$ cat config.mk
export PLATFORM = ihp-sg13g2
export DESIGN_NAME = systolic_feed_sequencer_flat
export DESIGN_NICKNAME = d
export VERILOG_FILES = /design/src/rtl/systolic_feed_sequencer_if.sv /design/src/rtl/systolic_feed_sequencer.sv /design/src/flat_wrapper.sv
export SDC_FILE = /design/constraint.sdc
export NUM_CORES = 1
export LEC_CHECK = 0
export BUFFER_PORTS_ARGS = -buffer_cell sg13g2_buf_4
export CORE_AREA = 20 20 182 185
export DETAILED_ROUTE_END_ITERATION = 12
export DIE_AREA = 0 0 202 205
export GPL_ROUTABILITY_DRIVEN = 1
export PLACE_DENSITY_LB_ADDON = 0.25
export SLEW_MARGIN = 20
export SYNTH_ARGS = -nofsm -noshare
export SYNTH_HDL_FRONTEND = slang
export SYNTH_SLANG_ARGS = --single-unit
$ cat constraint.sdc
create_clock -name clk -period 5.35 [get_ports clk]
set_clock_uncertainty 0.05 [all_clocks]
set_input_delay 0.535 -clock clk [delete_from_list [all_inputs] [get_ports clk]]
set_output_delay 0.535 -clock clk [all_outputs]
set_load 0.005 [all_outputs]
$ cat src/rtl/systolic_feed_sequencer_if.sv
// ----------------------------------------------------------------------------
// systolic_feed_sequencer_if
//   Bundle between the READ-phase feed sequencer, the two input FIFOs, the
//   phase FSM and the west/north edges of the PE array.
//
//   Signals (direction seen from the sequencer, modport slave):
//     read_start   in   level request from phase FSM
//     data_rdata   in   data FIFO head, element i = [i*DATAWIDTH +: DATAWIDTH]
//     data_rempty  in   data FIFO empty
//     wgt_rdata    in   weight FIFO head, same packing as data_rdata
//     wgt_rempty   in   weight FIFO empty
//     data_ren     out  data FIFO pop
//     wgt_ren      out  weight FIFO pop
//     row_data     out  skewed operands into array rows
//     row_valid    out  per-row valid
//     col_wgt      out  skewed weights into array columns
//     col_valid    out  per-column valid
//     read_done    out  read phase complete (level)
//     busy         out  high in FETCH, DRAIN and DONE
//     stall_cnt    out  FETCH cycles lost to an empty FIFO
//                       (present only when FEED_STALL_CNT_EN is defined)
//
//   modport slave  : the sequencer
//   modport master : the environment (FIFOs + phase FSM + array)
// ----------------------------------------------------------------------------
interface systolic_feed_sequencer_if #(
    parameter int DATAWIDTH  = 16,
    parameter int ARRAY_SIZE = 2
);
    logic                            read_start;
    logic [ARRAY_SIZE*DATAWIDTH-1:0] data_rdata;
    logic                            data_rempty;
    logic [ARRAY_SIZE*DATAWIDTH-1:0] wgt_rdata;
    logic                            wgt_rempty;
    logic                            data_ren;
    logic                            wgt_ren;
    logic [ARRAY_SIZE*DATAWIDTH-1:0] row_data;
    logic [ARRAY_SIZE-1:0]           row_valid;
    logic [ARRAY_SIZE*DATAWIDTH-1:0] col_wgt;
    logic [ARRAY_SIZE-1:0]           col_valid;
    logic                            read_done;
    logic                            busy;
`ifdef FEED_STALL_CNT_EN
    logic [15:0]                     stall_cnt;
`endif

    modport slave (
        input  read_start, data_rdata, data_rempty, wgt_rdata, wgt_rempty,
        output data_ren, wgt_ren, row_data, row_valid, col_wgt, col_valid,
               read_done, busy
`ifdef FEED_STALL_CNT_EN
        , output stall_cnt
`endif
    );

    modport master (
        output read_start, data_rdata, data_rempty, wgt_rdata, wgt_rempty,
        input  data_ren, wgt_ren, row_data, row_valid, col_wgt, col_valid,
               read_done, busy
`ifdef FEED_STALL_CNT_EN
        , input stall_cnt
`endif
    );
endinterface

$ cat src/rtl/systolic_feed_sequencer.sv
// ----------------------------------------------------------------------------
// systolic_feed_sequencer
//   READ-phase sequencer of the systolic array. Pops K_LEN beats from the
//   data and weight FIFOs (always together), and feeds element i of each beat
//   to row i / column i delayed by i cycles so that operands meet in the PEs.
//   After the last beat has left the skew pipeline it raises read_done until
//   the phase FSM drops read_start.
//
//   Ports:
//     clk   in  rising-edge clock
//     rst   in  asynchronous reset, active-high
//     feed  systolic_feed_sequencer_if.slave (FIFO heads/pops, array edge
//           operands and valids, read_start/read_done/busy handshake)
//
//   Optional feature: define FEED_STALL_CNT_EN to add feed.stall_cnt, a
//   saturating count of FETCH cycles in which a pop was wanted but a FIFO
//   was empty.
// ----------------------------------------------------------------------------
module systolic_feed_sequencer #(
    parameter int DATAWIDTH  = 16,
    parameter int ARRAY_SIZE = 2,
    parameter int K_LEN      = 4
) (
    input logic clk,
    input logic rst,
    systolic_feed_sequencer_if.slave feed
);
    localparam int BW  = $clog2(K_LEN + 1);
    localparam int DCW = $clog2(ARRAY_SIZE);
    localparam logic [BW-1:0]  K_LAST = BW'(K_LEN);
    localparam logic [DCW-1:0] D_LAST = DCW'(ARRAY_SIZE - 2);

    typedef enum logic [1:0] {
        S_IDLE  = 2'd0,
        S_FETCH = 2'd1,
        S_DRAIN = 2'd2,
        S_DONE  = 2'd3
    } state_t;

    state_t         r_state;
    state_t         w_next_state;
    logic [BW-1:0]  r_beat_cnt;
    logic [DCW-1:0] r_drain_cnt;

    logic w_pop;
    logic w_shift;
    logic w_abort;
    logic w_enter_fetch;
    logic w_enter_drain;

    // Lane outputs collected per element, packed onto the bus below.
    logic [DATAWIDTH-1:0] w_lane_dat [ARRAY_SIZE];
    logic [DATAWIDTH-1:0] w_lane_wgt [ARRAY_SIZE];
    logic                 w_lane_vld [ARRAY_SIZE];

    // Both FIFOs are popped in the same cycle or not at all, so every lane
    // sees the same beat (or the same bubble) on the same cycle.
    assign w_pop = (r_state == S_FETCH) & ~feed.data_rempty & ~feed.wgt_rempty
                   & (r_beat_cnt < K_LAST);
    assign w_shift       = (r_state == S_FETCH) | (r_state == S_DRAIN);
    assign w_abort       = w_shift & ~feed.read_start;
    assign w_enter_fetch = (r_state == S_IDLE)  & (w_next_state == S_FETCH);
    assign w_enter_drain = (r_state == S_FETCH) & (w_next_state == S_DRAIN);

    // ------------------------------------------------------------------ FSM
    always_ff @(posedge clk or posedge rst) begin
        if (rst) begin
            r_state <= S_IDLE;
        end else begin
            r_state <= w_next_state;
        end
    end

    always_comb begin
        w_next_state = r_state;
        case (r_state)
            S_IDLE: begin
                if (feed.read_start) w_next_state = S_FETCH;
            end
            S_FETCH: begin
                // Leave one cycle after the last pop so the pipeline keeps
                // shifting while the count is already saturated.
                if (!feed.read_start)          w_next_state = S_IDLE;
                else if (r_beat_cnt == K_LAST) w_next_state = S_DRAIN;
            end
            S_DRAIN: begin
                if (!feed.read_start)           w_next_state = S_IDLE;
                else if (r_drain_cnt == D_LAST) w_next_state = S_DONE;
            end
            S_DONE: begin
                // Holding read_start high here must not start a new tile.
                if (!feed.read_start) w_next_state = S_IDLE;
            end
            default: w_next_state = S_IDLE;
        endcase
    end

    // ------------------------------------------------------------- counters
    always_ff @(posedge clk or posedge rst) begin
        if (rst) begin
            r_beat_cnt <= '0;
        end else if (w_abort || w_enter_fetch) begin
            r_beat_cnt <= '0;
        end else if (w_pop) begin
            r_beat_cnt <= r_beat_cnt + BW'(1);
        end
    end

    always_ff @(posedge clk or posedge rst) begin
        if (rst) begin
            r_drain_cnt <= '0;
        end else if (w_abort || w_enter_drain) begin
            r_drain_cnt <= '0;
        end else if ((r_state == S_DRAIN) && (r_drain_cnt != D_LAST)) begin
            r_drain_cnt <= r_drain_cnt + DCW'(1);
        end
    end

    // ------------------------------------------------------- skew pipeline
    // Lane gi is a shift chain of gi+1 stages; stage 0 captures the FIFO
    // head (or a zero bubble when nothing is popped), the last stage drives
    // the array edge.
    genvar gi;
    generate
        for (gi = 0; gi < ARRAY_SIZE; gi++) begin : g_lane
            logic [DATAWIDTH-1:0] r_dat [gi+1];
            logic [DATAWIDTH-1:0] r_wgt [gi+1];
            logic                 r_vld [gi+1];

            always_ff @(posedge clk or posedge rst) begin
                if (rst) begin
                    for (int s = 0; s <= gi; s++) begin
                        r_dat[s] <= '0;
                        r_wgt[s] <= '0;
                        r_vld[s] <= 1'b0;
                    end
                end else if (w_abort) begin
                    // Words already popped in an aborted phase are dropped.
                    for (int s = 0; s <= gi; s++) begin
                        r_dat[s] <= '0;
                        r_wgt[s] <= '0;
                        r_vld[s] <= 1'b0;
                    end
                end else if (w_shift) begin
                    r_dat[0] <= w_pop ? feed.data_rdata[gi*DATAWIDTH +: DATAWIDTH] : '0;
                    r_wgt[0] <= w_pop ? feed.wgt_rdata[gi*DATAWIDTH +: DATAWIDTH]  : '0;
                    r_vld[0] <= w_pop;
                    for (int s = 1; s <= gi; s++) begin
                        r_dat[s] <= r_dat[s-1];
                        r_wgt[s] <= r_wgt[s-1];
                        r_vld[s] <= r_vld[s-1];
                    end
                end
            end

            assign w_lane_dat[gi] = r_dat[gi];
            assign w_lane_wgt[gi] = r_wgt[gi];
            assign w_lane_vld[gi] = r_vld[gi];
        end
    endgenerate

    always_comb begin
        feed.row_data  = '0;
        feed.col_wgt   = '0;
        feed.row_valid = '0;
        feed.col_valid = '0;
        for (int i = 0; i < ARRAY_SIZE; i++) begin
            feed.row_data[i*DATAWIDTH +: DATAWIDTH] = w_lane_dat[i];
            feed.col_wgt[i*DATAWIDTH +: DATAWIDTH]  = w_lane_wgt[i];
            feed.row_valid[i] = w_lane_vld[i];
            feed.col_valid[i] = w_lane_vld[i];
        end
    end

    assign feed.data_ren  = w_pop;
    assign feed.wgt_ren   = w_pop;
    assign feed.read_done = (r_state == S_DONE);
    assign feed.busy      = (r_state != S_IDLE);

`ifdef FEED_STALL_CNT_EN
    logic [15:0] r_stall_cnt;

    always_ff @(posedge clk or posedge rst) begin
        if (rst) begin
            r_stall_cnt <= '0;
        end else if (w_abort || w_enter_fetch) begin
            r_stall_cnt <= '0;
        end else if ((r_state == S_FETCH) && (r_beat_cnt < K_LAST)
                     && (feed.data_rempty || feed.wgt_rempty)
                     && (r_stall_cnt != 16'hFFFF)) begin
            r_stall_cnt <= r_stall_cnt + 16'd1;
        end
    end

    assign feed.stall_cnt = r_stall_cnt;
`endif

endmodule
$ cat src/flat_wrapper.sv
// flat-port wrapper written by rule: the top's interface ports become plain ports
module systolic_feed_sequencer_flat 
#(
    parameter int DATAWIDTH  = 16,
    parameter int ARRAY_SIZE = 2,
    parameter int K_LEN      = 4
)
  (clk, rst, feed_read_start, feed_data_rdata, feed_data_rempty, feed_wgt_rdata, feed_wgt_rempty, feed_data_ren, feed_wgt_ren, feed_row_data, feed_row_valid, feed_col_wgt, feed_col_valid, feed_read_done, feed_busy);
  systolic_feed_sequencer_if #(.DATAWIDTH(DATAWIDTH), .ARRAY_SIZE(ARRAY_SIZE)) feed_i ();
  input logic clk;
  input logic rst;
  input wire logic [$bits(feed_i.read_start)-1:0] feed_read_start;
  input wire logic [$bits(feed_i.data_rdata)-1:0] feed_data_rdata;
  input wire logic [$bits(feed_i.data_rempty)-1:0] feed_data_rempty;
  input wire logic [$bits(feed_i.wgt_rdata)-1:0] feed_wgt_rdata;
  input wire logic [$bits(feed_i.wgt_rempty)-1:0] feed_wgt_rempty;
  output wire logic [$bits(feed_i.data_ren)-1:0] feed_data_ren;
  output wire logic [$bits(feed_i.wgt_ren)-1:0] feed_wgt_ren;
  output wire logic [$bits(feed_i.row_data)-1:0] feed_row_data;
  output wire logic [$bits(feed_i.row_valid)-1:0] feed_row_valid;
  output wire logic [$bits(feed_i.col_wgt)-1:0] feed_col_wgt;
  output wire logic [$bits(feed_i.col_valid)-1:0] feed_col_valid;
  output wire logic [$bits(feed_i.read_done)-1:0] feed_read_done;
  output wire logic [$bits(feed_i.busy)-1:0] feed_busy;
  assign feed_i.read_start = feed_read_start;
  assign feed_i.data_rdata = feed_data_rdata;
  assign feed_i.data_rempty = feed_data_rempty;
  assign feed_i.wgt_rdata = feed_wgt_rdata;
  assign feed_i.wgt_rempty = feed_wgt_rempty;
  assign feed_data_ren = feed_i.data_ren;
  assign feed_wgt_ren = feed_i.wgt_ren;
  assign feed_row_data = feed_i.row_data;
  assign feed_row_valid = feed_i.row_valid;
  assign feed_col_wgt = feed_i.col_wgt;
  assign feed_col_valid = feed_i.col_valid;
  assign feed_read_done = feed_i.read_done;
  assign feed_busy = feed_i.busy;
  systolic_feed_sequencer #(.DATAWIDTH(DATAWIDTH), .ARRAY_SIZE(ARRAY_SIZE), .K_LEN(K_LEN)) u_core (.clk(clk), .rst(rst), .feed(feed_i));
endmodule
==> metrics.log, run 1 <==
INFO  metric outcome = finished, violations left
INFO  metric violations = fanout limit
INFO  metric power.share.combinational = 0.051
INFO  metric pwr-share-clk = 0.364
INFO  metric remaining_antenna_violation_count = 0
INFO  metric ys.warnings.count = 1
INFO  metric grt_setup_unrepaired = false
INFO  metric dieArea = 41400 um^2
INFO  metric leakage = 1040 nW
INFO  metric grt_start_max_net_pins = 17
INFO  metric chip_height = 205 um
INFO  metric ys_seq_elements = 104
INFO  metric rr_worst_depth = 9
INFO  metric worstPathRequired = 5.48 ns
INFO  metric detail_route.vias_per_cell = 5.52
INFO  metric initial_antenna_violation_count = 0
INFO  metric power.switching = 0.279 mW
INFO  metric cts_buffer_depth = 2
INFO  metric numPlacedInstances = 548
INFO  metric worst_hold_path_type = reg2reg
INFO  metric critical_path.max_fanout = 8
INFO  metric synth_area = 7780 um^2
INFO  metric rr_endpoint = u_core.g_lane[1].r_dat[25]$_DFFE_PP0P_
INFO  metric hpwl = 13000 um
INFO  metric design.final.nets = 636
INFO  metric post-layout-total-power = 1.87 mW
INFO  metric cp_data_arrival_time = 1.98 ns
INFO  metric area_growth = 33.3%
INFO  metric place_ws = 3.45 ns
INFO  metric number_of_max_fanout_violations_in_the_final_report = 1
INFO  metric postRouteWirelength = 16000 um
INFO  metric antenna_diode_count = 0
INFO  metric wl_per_cell = 27.9 um
INFO  metric postCtsHoldBufs = 0
INFO  metric synth_flop_cell = dfrbpq_1
INFO  metric startpoint_of_the_lowest_slack_register_to_register_path = u_core.r_state[0]$_DFF_PP0_
INFO  metric core_area = 25700 um^2
INFO  metric layout_setup_ws = 3.50 ns
INFO  metric clock_tree.htree_level_count = 4
INFO  metric cts_inserted_buffers = 17
INFO  metric clock-sinks = 104
INFO  metric max-vdd-ir-drop = 2180 uV
INFO  metric cts_tree = done
INFO  metric cell_internal_pwr = 1.59 mW
INFO  metric fin_cells = 573
INFO  metric port_buffers = 140
INFO  metric synthesis.instances = 421
INFO  metric finalHoldViolCount = 0
INFO  metric synth.lib_cells_used.distinct = 23
INFO  metric critPathKind = reg2reg
INFO  metric hold-path-endpoint = u_core.feed.row_data[27]$_DFFE_PP0P_
INFO  metric root_buf_cell = buf_8
INFO  metric achievable_clock_frequency = 0.540 GHz
INFO  metric post-route-period-util = 0.346
INFO  metric via_count_of_the_first_global_routing_pass = 3503
INFO  metric clkTransAtPathRegs = 0.03 ns
INFO  metric power_per_cell_area = 180 nW/um^2
INFO  metric detailedRoute.firstPassIterationCount = 4
INFO  metric slew_violations = 0
INFO  metric cp-end-kind = flop
INFO  metric finalSetupViolations = 0
INFO  metric die_boundary_width = 202 um
INFO  metric cts_repair_resize_count = 0
INFO  metric switching_share = 0.149
INFO  metric setup_slack_reg_to_reg = 3.50 ns
INFO  metric finalWorstPathRequiredPeriod = 1.85 ns
INFO  metric worstSkewPairLatency = 0.30 ns
INFO  metric grt-ovfl-total = 0
INFO  metric synthesis.area_per_instance = 18.5 um^2
INFO  metric seq_power_share = 0.586
INFO  metric worst_slew_margin_rel = 0.882
INFO  metric worstMarginPinSlew = 0.295 ns
INFO  metric drt_iter0_markers = 114
INFO  metric top_level_i_o_count = 141
INFO  metric tap-cell-count = 0
INFO  metric hold_path_depth = 2
INFO  metric drc = 0
INFO  metric initial_utilization = 0.303
INFO  metric first_pass_grt_wire_length = 24800 um
INFO  metric place.gp.congestion = 0.594
INFO  metric num_vias = 3162
INFO  metric setup.worst_path.start_class = flop
INFO  metric syn-num-nets = 490
INFO  metric fin_worst_hold_slack = 0.232 ns
INFO  metric postCtsSetupRepairBufs = 0
INFO  metric setup-tns-final = 0 ns
INFO  metric post_route_cells_drive_above_1_share = 0.276
INFO  metric sequential_share_of_the_synthesized_area = 0.655
INFO  metric worstHoldStart = u_core.feed.row_data[27]$_DFFE_PP0P_
INFO  metric maxCapViolations = 0
INFO  metric grt.total_usage = 0.0539
INFO  metric placementRows = 42
INFO  metric n_fill_cell = 1527
==> critical path, cell delays in order (launching register included) <==
cell and delay, ns:
dfrbpq_1 0.20, nor2b_2 0.13, nor2_1 0.26, buf_1 0.24
buf_1 0.18, buf_1 0.17, buf_1 0.18, buf_1 0.19
a22oi_1 0.10, inv_1 0.04
==> cell usage in the layout (no fill, tap or decap) <==
cell type / Yosys / layout
inv_1: 67 / 75
and3_1: 1 / 1
o21ai_1: 34 / 34
nand4_1: 2 / 2
buf_4: 4 / 140
nor2b_1: 2 / 2
nor2_1: 5 / 5
a21o_1: 1 / 1
nor3_1: 1 / 1
dfrbpq_1: 104 / 104
buf_8: 6 / 1
and4_1: 1 / 1
a221oi_1: 1 / 1
or2_1: 1 / 1
nand2_1: 66 / 66
xnor2_1: 1 / 1
and2_1: 3 / 3
nor2b_2: 1 / 1
a21oi_1: 3 / 3
xor2_1: 1 / 1
a22oi_1: 64 / 64
buf_16: 0 / 16
buf_1: 45 / 49
==> synth_stat cells, drive strengths merged, types with 2 or more instances <==
master | count | area (um^2)
dfrbpq | 104 | 5090
inv | 67 | 365
nand2 | 66 | 479
a22oi | 64 | 694
buf | 62 | 590
o21ai | 34 | 308
nor2 | 5 | 36.3
a21oi | 3 | 27.2
and2 | 3 | 27.2
nor2b | 3 | 30.8
nand4 | 2 | 21.8
==> per-stage QoR <==
stage           util  cell area [um^2]
5_1_grt        0.404             10400
4_1_cts        0.404             10400
3_5_place_dp   0.373              9580
3_3_place_gp   0.373              9580
2_1_floorplan      -              7780
6_report       0.404             10400
==> per-layer routing <==
metal | vias up | wire length (um) | track usage | part of all wire
Metal3 | 12 | 7890 | 0.0950 | 0.49
Metal5 | - | 0 | 0 | 0
Metal2 | 1425 | 8100 | 0.124 | 0.51
Metal1 | 1725 | - | - | -
Metal4 | 0 | 21 | 0 | 0.0013
==> worst max path at each step <==
stage | start | endpoint | slack, ns | cells past startpoint
finish | u_core.r_state[0]$_DFF_PP0_ | u_core.g_lane[1].r_dat[25]$_DFFE_PP0P_ | 3.50 | 9
global route | u_core.r_state[0]$_DFF_PP0_ | u_core.feed.row_data[26]$_DFFE_PP0P_ | 3.26 | 9
CTS | u_core.r_state[0]$_DFF_PP0_ | u_core.feed.row_data[24]$_DFFE_PP0P_ | 3.47 | 9
detailed placement | feed_wgt_rempty | u_core.g_lane[1].r_dat[23]$_DFFE_PP0P_ | 3.45 | 8
global placement | feed_wgt_rempty | u_core.g_lane[1].r_dat[19]$_DFFE_PP0P_ | 3.53 | 8
floorplan | rst | u_core.feed.col_valid[1]$_DFFE_PP0P_ | 2.77 | 1
==> power by group through the flow <==
stage | clock, mW | sequential [mW] | combinational [mW]
finish | 0.680 | 1.09 | 0.0946
global route | 0.723 | 1.09 | 0.104
CTS | 0.695 | 1.09 | 0.0964
detailed placement | 0 | 1.10 | 0.0961
global placement | 0 | 1.10 | 0.0947
floorplan | 0 | 1.10 | 0.0399
==> final cells by class <==
cell class	instances	area [um^2]	share of cell area
sequential	104	5090	0.491
timing repair buffer	189	2390	0.230
inverter	67	365	0.0352
multi-input combinational	188	1730	0.167
clock buffer	17	749	0.0723
clock inverter	8	43.5	0.00420
==> cell families (layout without fill, tap and decap cells) <==
family | Yosys count | after routing | synth area share
AO/OA/AOI/OAI | 103 | 103 | 0.136
XOR/XNOR | 2 | 2 | 0.00373
buffers and inverters | 129 | 281 | 0.123
flip-flops | 104 | 104 | 0.655
AND/OR/NAND/NOR | 83 | 83 | 0.0824
==> state kept, by name, summed over array words and instances (netlist names) <==
name and flops:
u_core.g_lane.r_vld 1, u_core.feed.col_valid 1, u_core.r_beat_cnt 3, u_core.r_drain_cnt 1, u_core.g_lane.r_dat 32, u_core.g_lane.r_wgt 32, u_core.r_state 2, u_core.feed.row_data 16
u_core.feed.col_wgt 16
(Power assumes the default switching activity.)
==> run 2: changes to the inputs <==
==> constraint.sdc (replaced) <==
create_clock -name clk -period 1.8 [get_ports clk]
set_clock_uncertainty 0.05 [all_clocks]
set_input_delay 0.18 -clock clk [delete_from_list [all_inputs] [get_ports clk]]
set_output_delay 0.18 -clock clk [all_outputs]
set_load 0.005 [all_outputs]
==> metrics.log, run 2 (synthesis results as in run 1) <==
INFO  metric core_area = 25700 um^2
INFO  metric worstPathRequired = 1.93 ns
INFO  metric setup.worst_path.start_class = flop
INFO  metric setup-tns-final = 0 ns
INFO  metric crit_path_top_delay_cell = and4_1
INFO  metric clock_tree.htree_level_count = 4
INFO  metric port_buffers = 140
INFO  metric root_buf_cell = buf_8
INFO  metric worstMarginPinSlew = 0.236 ns
INFO  metric cp_num_buf_inv = 3
INFO  metric leakage = 993 nW
INFO  metric cts_buffer_depth = 2
INFO  metric fin_cells = 643
INFO  metric drc = 0
INFO  metric critical_path.most_common_cell = buf_1
INFO  metric numPlacedInstances = 565
INFO  metric post_route_cells_drive_above_1_share = 0.255
INFO  metric dieArea = 41400 um^2
INFO  metric rr_endpoint = u_core.g_lane[1].r_dat[27]$_DFFE_PP0P_
INFO  metric detailedRoute.firstPassIterationCount = 4
INFO  metric finalWorstPathRequiredPeriod = 1.30 ns
INFO  metric violations = fanout limit
INFO  metric grt.total_usage = 0.0562
INFO  metric outcome = finished, violations left
INFO  metric grt_start_max_net_pins = 17
INFO  metric cts_inserted_buffers = 17
INFO  metric achievable_clock_frequency = 0.771 GHz
INFO  metric worst_hold_path_type = in2reg
INFO  metric critical_path.max_stage_delay = 0.22 ns
INFO  metric grt-ovfl-total = 0
INFO  metric critPathTopFamily = buffers and inverters
INFO  metric initial_utilization = 0.303
INFO  metric grt_setup_unrepaired = false
INFO  metric finalHoldViolCount = 0
INFO  metric first_pass_grt_wire_length = 26200 um
INFO  metric power_per_cell_area = 494 nW/um^2
INFO  metric post-route-period-util = 0.720
INFO  metric design.final.nets = 706
INFO  metric place.gp.congestion = 0.588
INFO  metric highest_count_cells_in_the_layout_ignoring_fill_and_taps = buf_4 (140), dfrbpq_1 (104), inv_1 (74), nand2_1 (66), a22oi_1 (64)
INFO  metric cts_tree = done
INFO  metric initial_antenna_violation_count = 0
INFO  metric finalSetupViolations = 0
INFO  metric maxCapViolations = 0
INFO  metric clock-sinks = 104
INFO  metric detail_route.vias_per_cell = 5.33
INFO  metric hold-path-endpoint = u_core.g_lane[1].r_wgt[28]$_DFFE_PP0P_
INFO  metric placementRows = 42
INFO  metric max-vdd-ir-drop = 6590 uV
INFO  metric hpwl = 13400 um
INFO  metric wl_per_cell = 26.5 um
INFO  metric antenna_diode_count = 0
INFO  metric cts_repair_resize_count = 0
INFO  metric num_vias = 3428
INFO  metric via_count_of_the_first_global_routing_pass = 3767
INFO  metric cp_data_arrival_time = 1.43 ns
INFO  metric setup_slack_reg_to_reg = 0.50 ns
INFO  metric cp-end-kind = flop
INFO  metric critPathKind = reg2reg
INFO  metric postCtsSetupRepairBufs = 0
INFO  metric chip_height = 205 um
INFO  metric remaining_antenna_violation_count = 0
INFO  metric worst_slew_margin_rel = 0.906
INFO  metric top_level_i_o_count = 141
INFO  metric worstSkewPairLatency = 0.30 ns
INFO  metric critical_path.max_fanout = 8
INFO  metric area_growth = 46.5%
INFO  metric biggestRegsByFlops = u_core.g_lane.r_dat (32), u_core.g_lane.r_wgt (32)
INFO  metric postRouteWirelength = 17000 um
INFO  metric postCtsHoldBufs = 46
INFO  metric slew_violations = 0
INFO  metric hold_path_depth = 3
INFO  metric rr_worst_depth = 6
INFO  metric drt_iter0_markers = 122
INFO  metric clkTransAtPathRegs = 0.03 ns
INFO  metric number_of_max_fanout_violations_in_the_final_report = 1
INFO  metric tap-cell-count = 0
INFO  metric worstHoldStart = feed_wgt_rdata[28]
INFO  metric critical_path.cell_chain = nor2b_2 > and4_1 > buf_1 > buf_1 > a22oi_1 > inv_1
INFO  metric most_common_library_cell_in_the_layout_ignoring_fill_and_taps = buf_4
INFO  metric startpoint_of_the_lowest_slack_register_to_register_path = u_core.r_state[0]$_DFF_PP0_
INFO  metric die_boundary_width = 202 um
-- run 2: cell count changes in the layout (fill, tap and decap cells not counted), sizes merged --
cell / previous run / this run
dlygate4sd3: 0 / 53
buf: 206 / 223
-- run 2: routing by layer --
| layer | vias up | routed length, um | share of wire | global-route usage |
|---|---|---|---|---|
| Metal3 | 24 | 8360 | 0.49 | 0.100 |
| Metal4 | 0 | 52 | 0.0031 | 0 |
| Metal1 | 1869 | - | - | - |
| Metal2 | 1535 | 8610 | 0.51 | 0.127 |
| Metal5 | - | 0 | 0 | 0 |
-- run 2: worst max-delay path by stage --
stage                           startpoint                                      to  slack (ns)  depth (start not counted)
5_1_grt        u_core.r_state[0]$_DFF_PP0_  u_core.g_lane[0].r_wgt[15]$_DFFE_PP0P_        0.36                          6
6_report       u_core.r_state[0]$_DFF_PP0_  u_core.g_lane[1].r_dat[27]$_DFFE_PP0P_        0.50                          6
3_5_place_dp               feed_wgt_rempty  u_core.g_lane[1].r_dat[28]$_DFFE_PP0P_        0.49                          7
3_3_place_gp               feed_wgt_rempty  u_core.g_lane[1].r_wgt[27]$_DFFE_PP0P_        0.54                          7
2_1_floorplan                          rst    u_core.feed.col_valid[1]$_DFFE_PP0P_        0.45                          1
4_1_cts        u_core.r_state[0]$_DFF_PP0_  u_core.g_lane[1].r_dat[27]$_DFFE_PP0P_        0.49                          6
-- run 2: worst register-to-register path: stages (launching register included) --
cell and delay, ns:
dfrbpq_1 0.21, nor2b_2 0.18, and4_1 0.22, buf_1 0.18, buf_1 0.21, a22oi_1 0.10
inv_1 0.04
-- run 2: cell type report --
type	count	area, um^2
fill	1492	14300
sequential	104	5090
timing repair buffer	259	3410
multi-input combinational	188	1730
clock buffer	17	749
inverter	67	367
clock inverter	8	43.5
-- run 2: stage by stage --
step	hold WS (ns)	worst slack [ns]	utilization	total power, mW	area [um^2]
4_1_cts	0.000242	0.487	0.439	5.68	11300
2_1_floorplan	0.207	0.452	-	3.39	7780
5_1_grt	0.00544	0.364	0.444	5.80	11400
6_report	0.0185	0.503	0.444	5.63	11400
3_5_place_dp	0.228	0.491	0.379	3.58	9740
3_3_place_gp	0.218	0.545	0.379	3.57	9740
-- run 2: report_power, final --
group | switching, mW | internal, mW | total (mW)
clock network | 0.664 | 1.34 | 2.01
logic | 0.146 | 0.224 | 0.370
registers | 0.0281 | 3.22 | 3.25
total | 0.838 | 4.79 | 5.63
==> run 3: changes to the inputs <==
==> constraint.sdc (replaced) <==
create_clock -name clk -period 1.3 [get_ports clk]
set_clock_uncertainty 0.05 [all_clocks]
set_input_delay 0.13 -clock clk [delete_from_list [all_inputs] [get_ports clk]]
set_output_delay 0.13 -clock clk [all_outputs]
set_load 0.005 [all_outputs]
==> metrics.log, run 3 (synthesis results as in run 1) <==
INFO  metric antenna_diode_count = 0
INFO  metric cp_data_arrival_time = 1.32 ns
INFO  metric clock_tree.htree_level_count = 4
INFO  metric worstSkewPairLatency = 0.29 ns
INFO  metric die_boundary_width = 202 um
INFO  metric first_pass_grt_wire_length = 27000 um
INFO  metric clkTransAtPathRegs = 0.03 ns
INFO  metric maxCapViolations = 0
INFO  metric grt_setup_unrepaired = false
INFO  metric post-route-period-util = 0.918
INFO  metric placementRows = 42
INFO  metric violations = fanout limit
INFO  metric place.gp.congestion = 0.585
INFO  metric grt-ovfl-total = 0
INFO  metric dieArea = 41400 um^2
INFO  metric cts_tree = done
INFO  metric drc = 0
INFO  metric detailedRoute.firstPassIterationCount = 4
INFO  metric slew_violations = 0
INFO  metric clock-sinks = 104
INFO  metric post_dp_cell_area = 9840 um^2
INFO  metric chip_height = 205 um
INFO  metric achievable_clock_frequency = 0.838 GHz
INFO  metric worst_hold_path_type = in2async
INFO  metric biggestRegsByFlops = u_core.g_lane.r_dat (32), u_core.g_lane.r_wgt (32)
INFO  metric worstMarginPinSlew = 0.234 ns
INFO  metric most_common_library_cell_in_the_layout_ignoring_fill_and_taps = buf_4
INFO  metric cts_inserted_buffers = 17
INFO  metric root_buf_cell = buf_8
INFO  metric worst_slew_margin_rel = 0.907
INFO  metric postRouteWirelength = 17500 um
INFO  metric via_count_of_the_first_global_routing_pass = 3768
INFO  metric design_area = 11700 um^2
INFO  metric port_buffers = 140
INFO  metric critPathKind = reg2reg
INFO  metric finalSetupViolations = 0
INFO  metric max-vdd-ir-drop = 8230 uV
INFO  metric finalHoldViolCount = 0
INFO  metric initial_antenna_violation_count = 0
INFO  metric wl_per_cell = 26.6 um
INFO  metric grt.total_usage = 0.0578
INFO  metric tap-cell-count = 0
INFO  metric rr_endpoint = u_core.g_lane[0].r_dat[0]$_DFFE_PP0P_
INFO  metric cp-end-kind = flop
INFO  metric final_core_utilization = 0.456
INFO  metric highest_count_cells_in_the_layout_ignoring_fill_and_taps = buf_4 (143), dfrbpq_1 (104), inv_1 (74), nand2_1 (66), dlygate4sd3_1 (65)
INFO  metric startpoint_of_the_lowest_slack_register_to_register_path = u_core.r_state[0]$_DFF_PP0_
INFO  metric number_of_max_fanout_violations_in_the_final_report = 1
INFO  metric leakage = 981 nW
INFO  metric outcome = finished, violations left
INFO  metric rr_worst_depth = 6
INFO  metric place_ws = 0.0430 ns
INFO  metric drt_iter0_markers = 112
INFO  metric core_area = 25700 um^2
INFO  metric setup.worst_path.start_class = flop
INFO  metric critical_path.max_fanout = 8
INFO  metric top_level_i_o_count = 141
INFO  metric num_vias = 3477
INFO  metric area_growth = 50.6%
INFO  metric layout_setup_ws = 0.107 ns
INFO  metric finalWorstPathRequiredPeriod = 1.19 ns
INFO  metric post-layout-total-power = 7.84 mW
INFO  metric worstPathRequired = 1.43 ns
INFO  metric detail_route.vias_per_cell = 5.29
INFO  metric power_per_cell_area = 670 nW/um^2
INFO  metric initial_utilization = 0.303
INFO  metric grt_start_max_net_pins = 17
INFO  metric design.final.nets = 720
INFO  metric hpwl = 13700 um
INFO  metric cts_buffer_depth = 2
INFO  metric setup-tns-final = 0 ns
INFO  metric post_route_cells_drive_above_1_share = 0.275
INFO  metric remaining_antenna_violation_count = 0
INFO  metric setup_slack_reg_to_reg = 0.11 ns
-- run 3: cell count changes in the layout (fill, tap and decap cells not counted), sizes merged --
| cell | before | now |
|---|---|---|
| dlygate4sd3 | 53 | 65 |
| buf | 223 | 225 |
-- run 3: through the flow --
step	hold slack (ns)	std cells
after floorplan	0.191	421
after global placement	0.226	563
after detailed placement	0.224	565
after CTS	0.0673	655
after global routing	0.0780	657
final	0.0765	657
-- run 3: how the worst max path moves through the flow --
stage          slack [ns]  depth (start not counted)                                      to                         from
6_report             0.11                          6   u_core.g_lane[0].r_dat[0]$_DFFE_PP0P_  u_core.r_state[0]$_DFF_PP0_
5_1_grt             0.003                          7  u_core.g_lane[0].r_wgt[14]$_DFFE_PP0P_  u_core.r_state[0]$_DFF_PP0_
4_1_cts              0.04                          6   u_core.g_lane[0].r_dat[0]$_DFFE_PP0P_  u_core.r_state[0]$_DFF_PP0_
3_5_place_dp         0.04                          6  u_core.g_lane[0].r_wgt[12]$_DFFE_PP0P_  u_core.r_state[0]$_DFF_PP0_
3_3_place_gp         0.10                          6   u_core.g_lane[0].r_dat[1]$_DFFE_PP0P_  u_core.r_state[0]$_DFF_PP0_
2_1_floorplan       0.002                          1    u_core.feed.col_valid[1]$_DFFE_PP0P_                          rst
-- run 3: power breakdown --
part           switching [mW]  internal, mW  total [mW]
clock                   0.933          1.86        2.79
combinational           0.208         0.340       0.549
sequential             0.0404          4.46        4.50
-- run 3: timing repair --
action                                  in CTS  in global routing
endpoints found under the setup margin       0                 32
hold buffers                                65                  0
hold endpoints to repair                    65                  0
setup buffers                                0                  2
resized for setup                            0                  2
-- run 3: worst max-delay path, stage by stage, from the launching register on --
cell	delay (ns)
dfrbpq_1	0.21
nor2b_2	0.18
and4_2	0.29
buf_8	0.12
buf_1	0.12
a22oi_1	0.08
inv_1	0.04
-- run 3: layout make-up --
cell class                 instances  area [um^2]
clock buffer                      17          749
clock inverter                     8         43.5
fill                            1478        14000
inverter                          67          367
multi-input combinational        188         1730
sequential                       104         5090
timing repair buffer             273         3730
-- run 3: metal layers --
layer   track usage  wire length (um)  vias up
Metal5            0                 0        -
Metal4     0.000430               327        0
Metal3        0.101              8560       38
Metal2        0.133              8610     1546
Metal1            -                 -     1893
